## src/rtl/udm_uart_pkg.sv

```systemverilog
// udm_uart_pkg: shared FSM state encodings, stop-bit encodings and divider floor for the UDM UART receiver.
package udm_uart_pkg;
  typedef logic [2:0] state_t;
  localparam state_t S_IDLE  = 3'd0;
  localparam state_t S_START = 3'd1;
  localparam state_t S_DATA  = 3'd2;
  localparam state_t S_STOP  = 3'd3;
  localparam state_t S_STOP2 = 3'd4;
  localparam state_t S_WAIT  = 3'd5;
  localparam logic [1:0] NSTOP_1 = 2'b00;
  localparam logic [1:0] NSTOP_2 = 2'b01;
  localparam logic [31:0] MIN_DIV = 32'd2;
endpackage

```

## src/rtl/udm_baud_cnt.sv

```systemverilog
// udm_baud_cnt: loadable down-counter; tc_o flags the last cycle of a loaded period while running.
module udm_baud_cnt (
  input  logic        clk_i,
  input  logic        rst_i,
  input  logic        load_i,
  input  logic        run_i,
  input  logic [31:0] load_val_i,
  output logic        tc_o
);
  logic [31:0] cnt_q, cnt_d;
  always_comb cnt_d = load_i ? load_val_i : (run_i && cnt_q != 32'd0) ? cnt_q - 32'd1 : cnt_q;
  always_ff @(posedge clk_i) begin
    if (rst_i) cnt_q <= 32'd0;
    else       cnt_q <= cnt_d;
  end
  assign tc_o = run_i && cnt_q == 32'd1;
endmodule

```

## src/rtl/udm_uart_rx.sv

```systemverilog
// udm_uart_rx: 8N1/8N2 UART receiver with valid/ready byte output, frame-error and overrun pulses.
module udm_uart_rx
  import udm_uart_pkg::*;
#(
  parameter int SYNC_STAGES = 2
) (
  input  logic        clk_i,
  input  logic        rst_i,
  input  logic        rx_i,
  input  logic [31:0] divider_i,
  input  logic [1:0]  nstop_i,
  output logic [7:0]  data_o,
  output logic        valid_o,
  input  logic        ready_i,
  output logic        frame_err_o,
  output logic        overrun_o
);
  logic [SYNC_STAGES-1:0] sync_q, fill_q;
  logic        line, line_ok, start, tc, run, done, err;
  logic [31:0] div_in, div_q, div_d;
  logic [1:0]  nstop_q, nstop_d;
  logic [2:0]  bit_q, bit_d;
  logic [7:0]  shift_q, shift_d, data_q, data_d;
  logic        armed_q, armed_d, valid_q, valid_d, ferr_q, ferr_d, ovr_q, ovr_d;
  state_t      state_q, state_d;

  assign line    = sync_q[SYNC_STAGES-1];
  // fill_q marks when line carries a real post-reset sample, so a low line held through reset is not a start
  assign line_ok = fill_q[SYNC_STAGES-1];
  assign div_in  = (divider_i < MIN_DIV) ? MIN_DIV : divider_i;
  assign start   = state_q == S_IDLE && armed_q && line_ok && !line;
  assign run     = state_q != S_IDLE && state_q != S_WAIT;

  udm_baud_cnt u_cnt (
    .clk_i      (clk_i),
    .rst_i      (rst_i),
    .load_i     (start || tc),
    .run_i      (run),
    .load_val_i (start ? div_in >> 1 : div_q),
    .tc_o       (tc)
  );

  always_comb begin
    state_d = state_q;
    bit_d   = bit_q;
    shift_d = shift_q;
    done    = 1'b0;
    err     = 1'b0;
    armed_d = !start && (armed_q || (line_ok && line));
    div_d   = start ? div_in : div_q;
    nstop_d = start ? nstop_i : nstop_q;
    case (state_q)
      S_IDLE:  state_d = start ? S_START : S_IDLE;
      S_START: if (tc) begin
        state_d = line ? S_IDLE : S_DATA;
        bit_d   = 3'd0;
      end
      S_DATA:  if (tc) begin
        shift_d = {line, shift_q[7:1]};
        bit_d   = bit_q + 3'd1;
        state_d = (bit_q == 3'd7) ? S_STOP : S_DATA;
      end
      S_STOP:  if (tc) begin
        err     = !line;
        done    = line && nstop_q != NSTOP_2;
        state_d = !line ? S_WAIT : (nstop_q == NSTOP_2) ? S_STOP2 : S_IDLE;
      end
      S_STOP2: if (tc) begin
        err     = !line;
        done    = line;
        state_d = line ? S_IDLE : S_WAIT;
      end
      S_WAIT:  state_d = line ? S_IDLE : S_WAIT;
      default: state_d = S_IDLE;
    endcase
    valid_d = done || (valid_q && !ready_i);
    data_d  = (done && (!valid_q || ready_i)) ? shift_q : data_q;
    ovr_d   = done && valid_q && !ready_i;
    ferr_d  = err;
  end

  always_ff @(posedge clk_i) begin
    if (rst_i) begin
      sync_q  <= '1;
      fill_q  <= '0;
      state_q <= S_IDLE;
      armed_q <= 1'b0;
      div_q   <= 32'd0;
      nstop_q <= NSTOP_1;
      bit_q   <= 3'd0;
      shift_q <= 8'h00;
      data_q  <= 8'h00;
      valid_q <= 1'b0;
      ferr_q  <= 1'b0;
      ovr_q   <= 1'b0;
    end else begin
      sync_q  <= {sync_q[SYNC_STAGES-2:0], rx_i};
      fill_q  <= {fill_q[SYNC_STAGES-2:0], 1'b1};
      state_q <= state_d;
      armed_q <= armed_d;
      div_q   <= div_d;
      nstop_q <= nstop_d;
      bit_q   <= bit_d;
      shift_q <= shift_d;
      data_q  <= data_d;
      valid_q <= valid_d;
      ferr_q  <= ferr_d;
      ovr_q   <= ovr_d;
    end
  end

  assign data_o      = data_q;
  assign valid_o     = valid_q;
  assign frame_err_o = ferr_q;
  assign overrun_o   = ovr_q;
endmodule

```

## config.mk

```make
export PLATFORM = asap7
export DESIGN_NAME = udm_uart_rx
export DESIGN_NICKNAME = d
export VERILOG_FILES = /design/src/rtl/udm_uart_pkg.sv /design/src/rtl/udm_baud_cnt.sv /design/src/rtl/udm_uart_rx.sv
export SDC_FILE = /design/constraint.sdc
export NUM_CORES = 1
export LEC_CHECK = 0
export BUFFER_PORTS_ARGS = -buffer_cell BUFx2_ASAP7_75t_R
export CAP_MARGIN = 30
export CORE_AREA = 1.5 1.5 10.1 16.7
export CORNER = TC
export DETAILED_ROUTE_END_ITERATION = 8
export DIE_AREA = 0 0 11.6 18.2
export PLACE_DENSITY = 0.82
export SLEW_MARGIN = 15
export SYNTH_ARGS = -nofsm -noshare
export SYNTH_HDL_FRONTEND = slang
export SYNTH_HIERARCHICAL = 1
export SYNTH_MINIMUM_KEEP_SIZE = 0
export SYNTH_SLANG_ARGS = --single-unit
```

## constraint.sdc

```tcl
# times in ps, capacitances in fF
create_clock -name clk_i -period 1420 [get_ports clk_i]
set_input_delay 284 -clock clk_i [delete_from_list [all_inputs] [get_ports clk_i]]
set_output_delay 284 -clock clk_i [all_outputs]
set_load 0.5 [all_outputs]
```

==> results of run 1 <==
-- state kept, by name, summed over array words and instances, names as in the netlist --
name	cells
fill_q	2
valid_o	1
frame_err_o	1
sync_q	2
u_cnt/cnt_q	32
bit_q	3
div_q	32
data_o	8
nstop_q	2
armed_q	1
overrun_o	1
state_q	3
shift_q	8
-- per-stage QoR --
step / area [um2] / power (W)
floorplan: 76.76 / 0.00009222
global placement: 79.55 / 0.00009487
detailed placement: 79.55 / 0.00009498
CTS: 82.93 / 0.0001583
global route: 82.93 / 0.0001614
finish: 82.93 / 0.0001581
-- final timing paths --
kind / from / endpoint / depth (start not counted)
max: state_q[0] / u_cnt/cnt_q[18] / 12
min: sync_q[0] / sync_q[1] / 1
max reg2reg: state_q[0] / u_cnt/cnt_q[18] / 12
min reg2reg: sync_q[0] / sync_q[1] / 1
-- metal layers --
| layer | track usage | vias to the layer above |
|---|---|---|
| M5 | 0.03873 | 0 |
| M7 | 0 | - |
| M3 | 0.2014 | 333 |
| M2 | 0.1690 | 2993 |
| M1 | - | 2123 |
| M6 | 0 | 0 |
| M4 | 0.02203 | 74 |
-- critical path: cells and delay by family (launching register included) --
| kind | cells | cell delay [ps] |
|---|---|---|
| AOI/OAI and AO/OA | 2 | 46 |
| xor gates and xnor gates | 1 | 52 |
| buffers and inverters | 3 | 168 |
| DFF | 1 | 100 |
| and+or+nand+nor | 6 | 301 |
-- synthesized netlist by cell type, types with 2 or more instances --
master,count
AOI22x1,2
AND2x2,19
AO22x1,2
XNOR2x1,7
AO22x2,3
OAI22x1,2
OAI21x1,4
AND5x1,16
XOR2x2,2
OR4x2,2
AO21x1,9
AND5x2,2
BUFx4f,4
AND4x1,22
AND4x2,5
NAND2x1,64
NOR2x1,7
AO221x1,2
OR5x1,5
OA21x2,47
BUFx3,6
BUFx2,27
OR4x1,12
AND3x1,33
AO32x1,5
BUFx6f,7
XNOR2x2,12
OA31x2,2
AOI211x1,5
OA211x2,56
DFFHQNx1,96
INVx1,49
OR2x2,10
OR3x1,11
AOI21x1,12
-- layout make-up --
cell class,count,area [um2],area share
Clock inverter,4,1.152,0.01389
Multi-Input combinational cell,388,42.19,0.5088
Tap cell,110,3.208,0.03868
Inverter,51,2.333,0.02813
Clock buffer,12,2.231,0.02690
Timing Repair Buffer,51,3.820,0.04606
Sequential cell,96,27.99,0.3376
-- cells by family (layout without fill, tap and decap cells) --
kind of cell / after synthesis / count (layout) / synth area share
DFF: 96 / 96 / 0.3647
and+or+nand+nor: 211 / 211 / 0.2655
AOI/OAI and AO/OA: 156 / 156 / 0.2389
buffers and inverters: 96 / 118 / 0.08566
xor gates and xnor gates: 21 / 21 / 0.04520
-- where the power goes --
| group | switching, W | internal, W |
|---|---|---|
| Combinational | 0.00000621 | 0.00000488 |
| Clock | 0.0000317 | 0.0000349 |
| Sequential | 0.000000437 | 0.0000799 |
| Total | 0.0000383 | 0.000120 |
==> metrics, run 1 <==
Final min period=695.0 ps; Filler Cells Inserted=645; Vias=5523; crit path DAT=between 700 and 800 ps; final instance count without filler cells=between 700 and 800; Pre-antenna DRT Iters=4; Clock Skew=around 4.5 ps; total wire length=between 1500 and 2000 um; Final Worst Setup Slack=around 720 ps; sequential area share after synthesis=0.3647; io pins=49; Clk Latency, worst-skew pair=just under 70 ps; CTS clk-pin slew, worst paths=between 30 and 40 ps; IO Port Bufs=48; utilization after layout=0.6504; top_reg_cell synth=DFFHQNx1; Setup Buffers After CTS=0; Synth Cell Area=~77 um2; highest routed layer=M5; Site Rows=between 50 and 60; most common cell after layout, fill and taps aside=DFFHQNx1; Layout area overhead=8.034%; M3 WL=around 840 um; DR WL/cell=~2.2 um; Slew headroom=0.3414; Nets=635; DRT antenna net count=0; Hold Slack=~46 ps; CP max-delay cell=DFFHQNx1; Slew Viols, Final=0; post-cts repair resize count=0; CTS tree=done; CP Capture Type=flop; DRC viols=0; Mapped Avg Cell Area=between 0.1 and 0.15 um2; H-tree depth=3; Tcrit/Tclk final=0.4894; Initial DRC Count=171; Ys Warns=33; hold-fix buffers at CTS=0; Clock Path Buffers=2; Power Density=approximately 1900 nW/um2; M4 wire length=approximately 130 um; Mapped Cells=580; Chip Height=around 18 um; Setup CP Type=flop to flop; Synth top area share=0.3647; most frequent cells in the layout=DFFHQNx1, NAND2x1, OA211x2; type of the most critical hold path=flop to flop; largest net degree at the start of global routing=roughly 100; DP Cell Count=696; status=completed; die area=about 210 um2; Die X=around 12 um; Critical Path Start Type=flop; Net Count, Synth=just over 600; share of cells above drive strength 1=0.3887; register-to-register setup slack=between 700 and 800 ps; clk sinks=96; ys async rst share=0; gpl congestion=slightly above 0.6; total global routing overflow=0; peak supply drop=622.0 uV; RSZ-0062 raised after global routing=no; Initial Util=0.6021; Crit Path Max Fanout=36; via/cell ratio=approximately 7.8; Cell Chain, Critical Path=XNOR2x2 -> NAND2x1 -> AND5x1 -> AND5x1 -> INVx4 -> NAND2x1 -> BUFx3 -> INVx1 -> AND2x2 -> AND2x2 -> AOI22x1 -> OA211x2; number of CTS-inserted buffers=9; max capacitance violation total=0; leakage=about 86 nW; GRT Total Usage=0.08918; Fmax=1439 MHz; setup_tns=0 ps; Req. time, crit path=about 1500 ps; Synth area leaders=DFFHQNx1, OA211x2, NAND2x1; final hold vios=0; dpl hpwl=about 1100 um; Antenna Diode Count=0; M2 wire length=between 500 and 600 um; Clock Tree Root=BUFx4; setup violators final=0; Yosys top cell by area=DFFHQNx1; dpl ws=about 730 ps; max incr delay on CP=100 ps; Core Region=127.5 um2; vias in the first global route=5256; Yosys cell types=between 40 and 50; register bit total from synthesis=96; Worst-Margin Slew=~210 ps; first-pass GRT wire length=approximately 2500 um
Note: power is estimated with default switching activity, not from simulation.
==> run 2: changes to the inputs <==
--- a/config.mk
+++ b/config.mk
@@ -5,13 +5,14 @@
 export SDC_FILE = /design/constraint.sdc
 export NUM_CORES = 1
 export LEC_CHECK = 0
+export ABC_AREA = 1
 export BUFFER_PORTS_ARGS = -buffer_cell BUFx2_ASAP7_75t_R
 export CAP_MARGIN = 30
-export CORE_AREA = 1.5 1.5 10.1 16.7
+export CORE_AREA = 1.5 1.5 10.9 18.1
 export CORNER = TC
 export DETAILED_ROUTE_END_ITERATION = 8
-export DIE_AREA = 0 0 11.6 18.2
-export PLACE_DENSITY = 0.82
+export DIE_AREA = 0 0 12.4 19.6
+export PLACE_DENSITY = 0.81
 export SLEW_MARGIN = 15
 export SYNTH_ARGS = -nofsm -noshare
 export SYNTH_HDL_FRONTEND = slang
==> constraint.sdc (replaced) <==
# times in ps, capacitances in fF
create_clock -name clk_i -period 715 [get_ports clk_i]
set_input_delay 143 -clock clk_i [delete_from_list [all_inputs] [get_ports clk_i]]
set_output_delay 143 -clock clk_i [all_outputs]
set_load 0.5 [all_outputs]
==> run 2 against run 1 <==
Compared with the run above:
- flip-flop and latch count unchanged
- clock skew rose by 0.91 ps
- first-iteration DRC count fell by 32%
- sequential share of layout area is 5.4 points lower
- synthesized cell count grew 36%
- sequential power increased by 99%
- combinational power rose to 3.0 times the previous value
- setup slack got worse by 620 ps
- fmax up 14%
- wire length increased by 14%
==> metrics, run 2 <==
final hold vios=0 (unchanged); Fmax=1636 MHz (+14%); crit path buf inv count=3 (unchanged); setup violators final=0 (unchanged); Comb pwr share=0.117 (+0.046); post-placement cell area=96.65 um2 (+21%); Initial DRC Count=117 (-32%); status=completed; max incr delay on CP=110 ps (+10 ps); switch share=0.2700 (+0.02751); sequential power share=0.548 (+0.039); largest family of logic cells by synthesized area=simple AND/OR/NAND/NOR gates; Clk Latency, worst-skew pair=67 ps (about the same); most frequent cells in the layout=NAND2x1, AOI21x1, DFFHQNx1; CTS clk-pin slew, worst paths=32 ps (about the same); total global routing overflow=0 (unchanged); Psw=0.00007871 W (+110%); post-cts repair resize count=0 (unchanged); Mapped Avg Cell Area=0.1169 um2 (-12%); Filler Cells Inserted=797 (+24%); dpl hpwl=1416 um (+26%); top-count cell post-synth=NAND2x1; Regs by FF count=div_q x32, u_cnt/cnt_q x32; DR WL/cell=1.905 um (-13%); vias in the first global route=6155 (+17%); number of CTS-inserted buffers=9 (unchanged); top_reg_cell synth=DFFHQNx1; Critical Path Start Type=flop; sequential area share after synthesis=0.3047 (-0.06001); Power Density=2955 nW/um2 (+55%); delay-heaviest family, CP=simple AND/OR/NAND/NOR gates; RSZ-0062 raised after global routing=no; IO Port Bufs=48 (unchanged); Final min period=611.2 ps (-83.78 ps); die area=243.0 um2 (+15%); Layout area overhead=7.379%; Cell Chain, Critical Path=NAND2x2 -> NOR2x2 -> NOR2x1 -> AND3x1 -> AND5x1 -> INVx1 -> NAND2x1 -> NOR2x1 -> BUFx3 -> INVx2 -> NAND2x1 -> AOI21x1; Yosys cell types=28 (-39%); CP max-delay cell=NOR2x1; hold-fix buffers at CTS=0 (unchanged); share of cells above drive strength 1=0.1868 (-0.2019); first-pass GRT wire length=2903 um (+17%); H-tree depth=3 (unchanged); setup_tns=0 ps (unchanged); Setup Buffers After CTS=0 (unchanged); Worst-Margin Slew=209.6 ps (-1.116 ps); DP Cell Count=926 (+33%); Synth Cell Area=91.88 um2 (+20%); Nets=853 (+34%); Crit Path Max Fanout=18 (-50%); GRT Total Usage=0.09137 (+0.002187); Final Worst Setup Slack=103.8 ps (-621.2 ps); Tcrit/Tclk final=0.8549 (+0.3654); Pre-antenna DRT Iters=3 (-1); peak supply drop=1245 uV (+100%); Vias=6291 (+14%); post-synthesis adder-cell area fraction=0 (unchanged); Core Region=153.9 um2 (+21%); most common library cells after synthesis=NAND2x1, AOI21x1, DFFHQNx1; utilization after layout=0.6412 (-0.009190); ys async rst share=0 (unchanged); DRC viols=0 (unchanged); Hold Path Cell Cnt=1 (unchanged); max capacitance violation total=0 (unchanged); clk sinks=96 (unchanged); gpl congestion=0.5801 (-6.6%); Die X=12.40 um (+6.9%); Slew headroom=0.3449 (+0.003486); largest net degree at the start of global routing=62 (-39%); leakage=95.10 nW (+11%); Antenna Diode Count=0 (unchanged); internal power=0.0002127 W (+78%); Mapped Cells=786 (+36%); register bit total from synthesis=96 (unchanged); type of the most critical hold path=flop to flop; DRT antenna net count=0 (unchanged); Reg2Reg Depth=12 (unchanged); io pins=49 (unchanged); Clk pwr share=0.336 (-0.085); Net Count, Synth=824 (+33%); Site Rows=61 (+11%); post-synthesis xor/xnor area fraction=0.02793 (-0.01728); Synth top area share=0.3047 (-0.06001); Clock Path Buffers=2 (unchanged); Synth area leaders=DFFHQNx1, NAND2x1, AOI21x1; via/cell ratio=6.685 (-14%); crit path DAT=662 ps (-87 ps); Compound-Gate Fraction of Synth Area=0.2498 (+0.01083); Clock Tree Root=BUFx4; most common cell after layout, fill and taps aside=NAND2x1; path length in cells of the critical path=12 (unchanged); Initial Util=0.5972 (-0.004887); Slew Viols, Final=0 (unchanged); Setup CP Type=flop to flop; Clock Skew=5.431 ps (+0.9140 ps); CTS tree=done; Yosys top cell by area=DFFHQNx1; final instance count without filler cells=941 (+32%); CP Capture Type=flop; Chip Height=19.60 um (+7.7%); simple-gate share of the synthesized area=0.3396 (+0.07405); total wire length=1793 um (+14%); Req. time, crit path=766 ps (-708 ps); Ys Warns=33 (unchanged); dpl ws=111.9 ps (-623.0 ps); design area=98.66 um2 (+19%)
run 2: changes by cell type after synthesis, moves of 11 or more:
cell / delta
NOR2x1: +85
NAND2x1: +78
AOI21x1: +89
OR4x1: -11
AO21x1: +34
AND4x1: -22
OA21x2: -37
INVx1: +40
OA211x2: -46
OAI21x1: +30
AND5x1: -14
run 2: cell families after synthesis:
family,after synthesis
and+or+nand+nor,337
AOI/OAI and AO/OA,205
buffers and inverters,132
DFF,96
xor gates and xnor gates,16
run 2: through the flow:
| stage | power (W) | hold slack, ps |
|---|---|---|
| 6_report | 0.0002915 | 44.70 |
| 5_1_grt | 0.0002980 | 47.15 |
| 4_1_cts | 0.0002921 | 45.00 |
| 3_5_place_dp | 0.0002006 | 45.99 |
| 3_3_place_gp | 0.0002002 | 46.75 |
| 2_1_floorplan | 0.0001934 | 45.68 |
run 2: final cells by class:
| class | instances | area (um2) | area share |
|---|---|---|---|
| clock buffers | 10 | 1.356 | 0.01374 |
| clock inverters | 5 | 0.6561 | 0.006650 |
| inverters | 96 | 4.345 | 0.04404 |
| multi-input cells | 558 | 56.72 | 0.5748 |
| flip-flops and latches | 96 | 27.99 | 0.2837 |
| well taps | 122 | 3.558 | 0.03606 |
| repair buffers | 54 | 4.039 | 0.04093 |
run 2: worst register-to-register path, stage delays in order, from the launching register on:
cell	delay, ps
DFFHQNx1	84
NAND2x2	35
NOR2x2	16
NOR2x1	22
AND3x1	27
AND5x1	69
INVx1	42
NAND2x1	70
NOR2x1	113
BUFx3	66
INVx2	26
NAND2x1	13
AOI21x1	14
run 2: power groups by stage:
| stage | sequential (W) | clock (W) | combinational, W |
|---|---|---|---|
| floorplan | 0.000167 | 0 | 0.0000268 |
| global placement | 0.000167 | 0 | 0.0000336 |
| detailed placement | 0.000167 | 0 | 0.0000339 |
| CTS | 0.000160 | 0.0000984 | 0.0000340 |
| global route | 0.000160 | 0.000103 | 0.0000356 |
| finish | 0.000160 | 0.0000979 | 0.0000340 |
run 2: worst paths after layout:
kind	endpoint	start	slack [ps]
worst max register to register	u_cnt/cnt_q[14]	state_q[0]	104
worst min register to register	sync_q[1]	sync_q[0]	45
worst min-delay path	sync_q[1]	sync_q[0]	45
worst max-delay path	u_cnt/cnt_q[14]	state_q[0]	104
run 2: layer usage:
layer / track usage / wire length [um]
M3: 0.2140 / 1016
M2: 0.1800 / 612
M5: 0.02311 / 47
M4: 0.02024 / 117
M6: 0 / 0
M7: 0 / 0
==> run 3: changes to the inputs <==
==> constraint.sdc (replaced) <==
# times in ps, capacitances in fF
create_clock -name clk_i -period 640 [get_ports clk_i]
set_input_delay 128 -clock clk_i [delete_from_list [all_inputs] [get_ports clk_i]]
set_output_delay 128 -clock clk_i [all_outputs]
set_load 0.5 [all_outputs]
==> run 3 against run 2 <==
Compared with the run above:
- clock skew is 0.55 ps higher
- combinational power up 12%
- via count increased by 0.22%
- count of clock-buffer cells in the layout is the same
- register-to-register slack got worse by 52 ps
- die area stayed put
- total power increased by 8.8%
- non-clock buffer count is the same
- fmax up 4.0%
- critical path depth did not move
- highest routed layer unchanged
==> metrics, run 3 (synthesized netlist as in run 2, its figures left out) <==
M3 WL=1030 um (+1.4%); Slew Viols, Final=0 (unchanged); leakage=94.94 nW (-0.17%); Final min period=587.9 ps (-23.34 ps); Clock Path Buffers=2 (unchanged); largest net degree at the start of global routing=62 (unchanged); most frequent cells in the layout=NAND2x1, AOI21x1, DFFHQNx1; Worst-Margin Slew=193.2 ps (-16.49 ps); H-tree depth=3 (unchanged); DR WL/cell=1.874 um (-1.7%); DRT antenna net count=0 (unchanged); number of CTS-inserted buffers=9 (unchanged); status=completed; Initial DRC Count=93 (-21%); post-cts repair resize count=0 (unchanged); Regs by FF count=div_q x32, u_cnt/cnt_q x32; Nets=853 (unchanged); vias in the first global route=6167 (+0.19%); CTS tree=done; Slew headroom=0.3964 (+0.05153); RSZ-0062 raised after global routing=no; Setup CP Type=flop to flop; Clock Skew=5.981 ps (+0.5499 ps); Pre-antenna DRT Iters=4 (+1); hold-fix buffers at CTS=0 (unchanged); clk sinks=96 (unchanged); first-pass GRT wire length=2879 um (-0.83%); setup_tns=0 ps (unchanged); Chip Height=19.60 um (unchanged); Fmax=1701 MHz (+4.0%); M4 wire length=108 um (-7.7%); die area=243.0 um2 (unchanged); total wire length=1765 um (-1.6%); Clock Tree Root=BUFx4; via/cell ratio=6.693 (+0.12%); Core Region=153.9 um2 (unchanged); M2 wire length=579 um (-5.4%); Die X=12.40 um (unchanged); Clk Latency, worst-skew pair=68 ps (about the same); total global routing overflow=0 (unchanged); Power Density=3218 nW/um2 (+8.9%); Setup Buffers After CTS=0 (unchanged); io pins=49 (unchanged); crit path DAT=642 ps (-20 ps); Initial Util=0.5972 (unchanged); Crit Path Max Fanout=29 (+11); DRC viols=0 (unchanged); Antenna Diode Count=0 (unchanged); GRT Total Usage=0.08999 (-0.001379); setup violators final=0 (unchanged); max capacitance violation total=0 (unchanged); Site Rows=61 (unchanged); CTS clk-pin slew, worst paths=33 ps (about the same); dpl ws=59.79 ps (-52.10 ps); Vias=6305 (+0.22%); peak supply drop=1355 uV (+8.8%); final hold vios=0 (unchanged); Critical Path Start Type=flop; Final Worst Setup Slack=52.09 ps (-51.66 ps); Filler Cells Inserted=829 (+4.0%); dpl hpwl=1407 um (-0.57%); type of the most critical hold path=flop to flop; CP Capture Type=flop; gpl congestion=0.5596 (-3.5%); Layout area overhead=7.252%; Tcrit/Tclk final=0.9186 (+0.06372); IO Port Bufs=48 (unchanged); share of cells above drive strength 1=0.1878 (+0.0009917); Req. time, crit path=694 ps (-72 ps); most common cell after layout, fill and taps aside=NAND2x1
==> run 3: cell type report <==
| cell class | instances | area (um2) | area share |
|---|---|---|---|
| tap | 122 | 3.558 | 0.03610 |
| timing repair buffer | 54 | 4.097 | 0.04157 |
| sequential | 96 | 27.99 | 0.2841 |
| inverter | 96 | 4.345 | 0.04409 |
| clock buffer | 10 | 0.9914 | 0.01006 |
| multi-input combinational | 558 | 56.72 | 0.5755 |
| clock inverter | 6 | 0.8456 | 0.008581 |
==> run 3: metal layers <==
| metal | up-vias | share of wire | track usage |
|---|---|---|---|
| M7 | - | 0 | 0 |
| M3 | 271 | 0.58 | 0.2162 |
| M6 | 0 | 0 | 0 |
| M2 | 3422 | 0.33 | 0.1688 |
| M5 | 0 | 0.026 | 0.02147 |
| M4 | 35 | 0.061 | 0.02322 |
| M1 | 2577 | - | - |
==> run 3: worst paths after layout <==
path / to / slack (ps) / from / depth (start not counted)
hold / removal: sync_q[1] / 47 / sync_q[0] / 1
setup / recovery: u_cnt/cnt_q[16] / 52 / state_q[0] / 12
setup reg to reg: u_cnt/cnt_q[16] / 52 / state_q[0] / 12
hold reg to reg: sync_q[1] / 47 / sync_q[0] / 1
==> run 3: metrics by stage <==
step	cells	hold WS, ps	power [W]	utilization	area, um2
floorplan	786	45.68	0.0002160	-	91.88
global placement	926	46.48	0.0002237	0.6285	96.71
detailed placement	926	47.61	0.0002241	0.6285	96.71
CTS	942	46.90	0.0003179	0.6405	98.55
global route	942	49.76	0.0003238	0.6405	98.55
finish	942	46.56	0.0003172	0.6405	98.55
==> run 3: report_power, final <==
group | switching, W | internal [W] | leakage, nW
registers | 0.000000919 | 0.000177 | 21.0
clock network | 0.0000675 | 0.0000333 | 1.95
logic | 0.0000230 | 0.0000151 | 72.0
total | 0.0000914 | 0.000226 | 94.9
==> run 3: critical path: stages (launching register included) <==
cell and delay, ps:
DFFHQNx1 85, NAND2x2 35, NOR2x2 16, NOR2x1 21
AND3x1 27, AND5x1 69, INVx1 41, NAND2x1 28
BUFx3 49, NOR2x1 79, BUFx3 63, AO21x1 34
NOR2x1 12
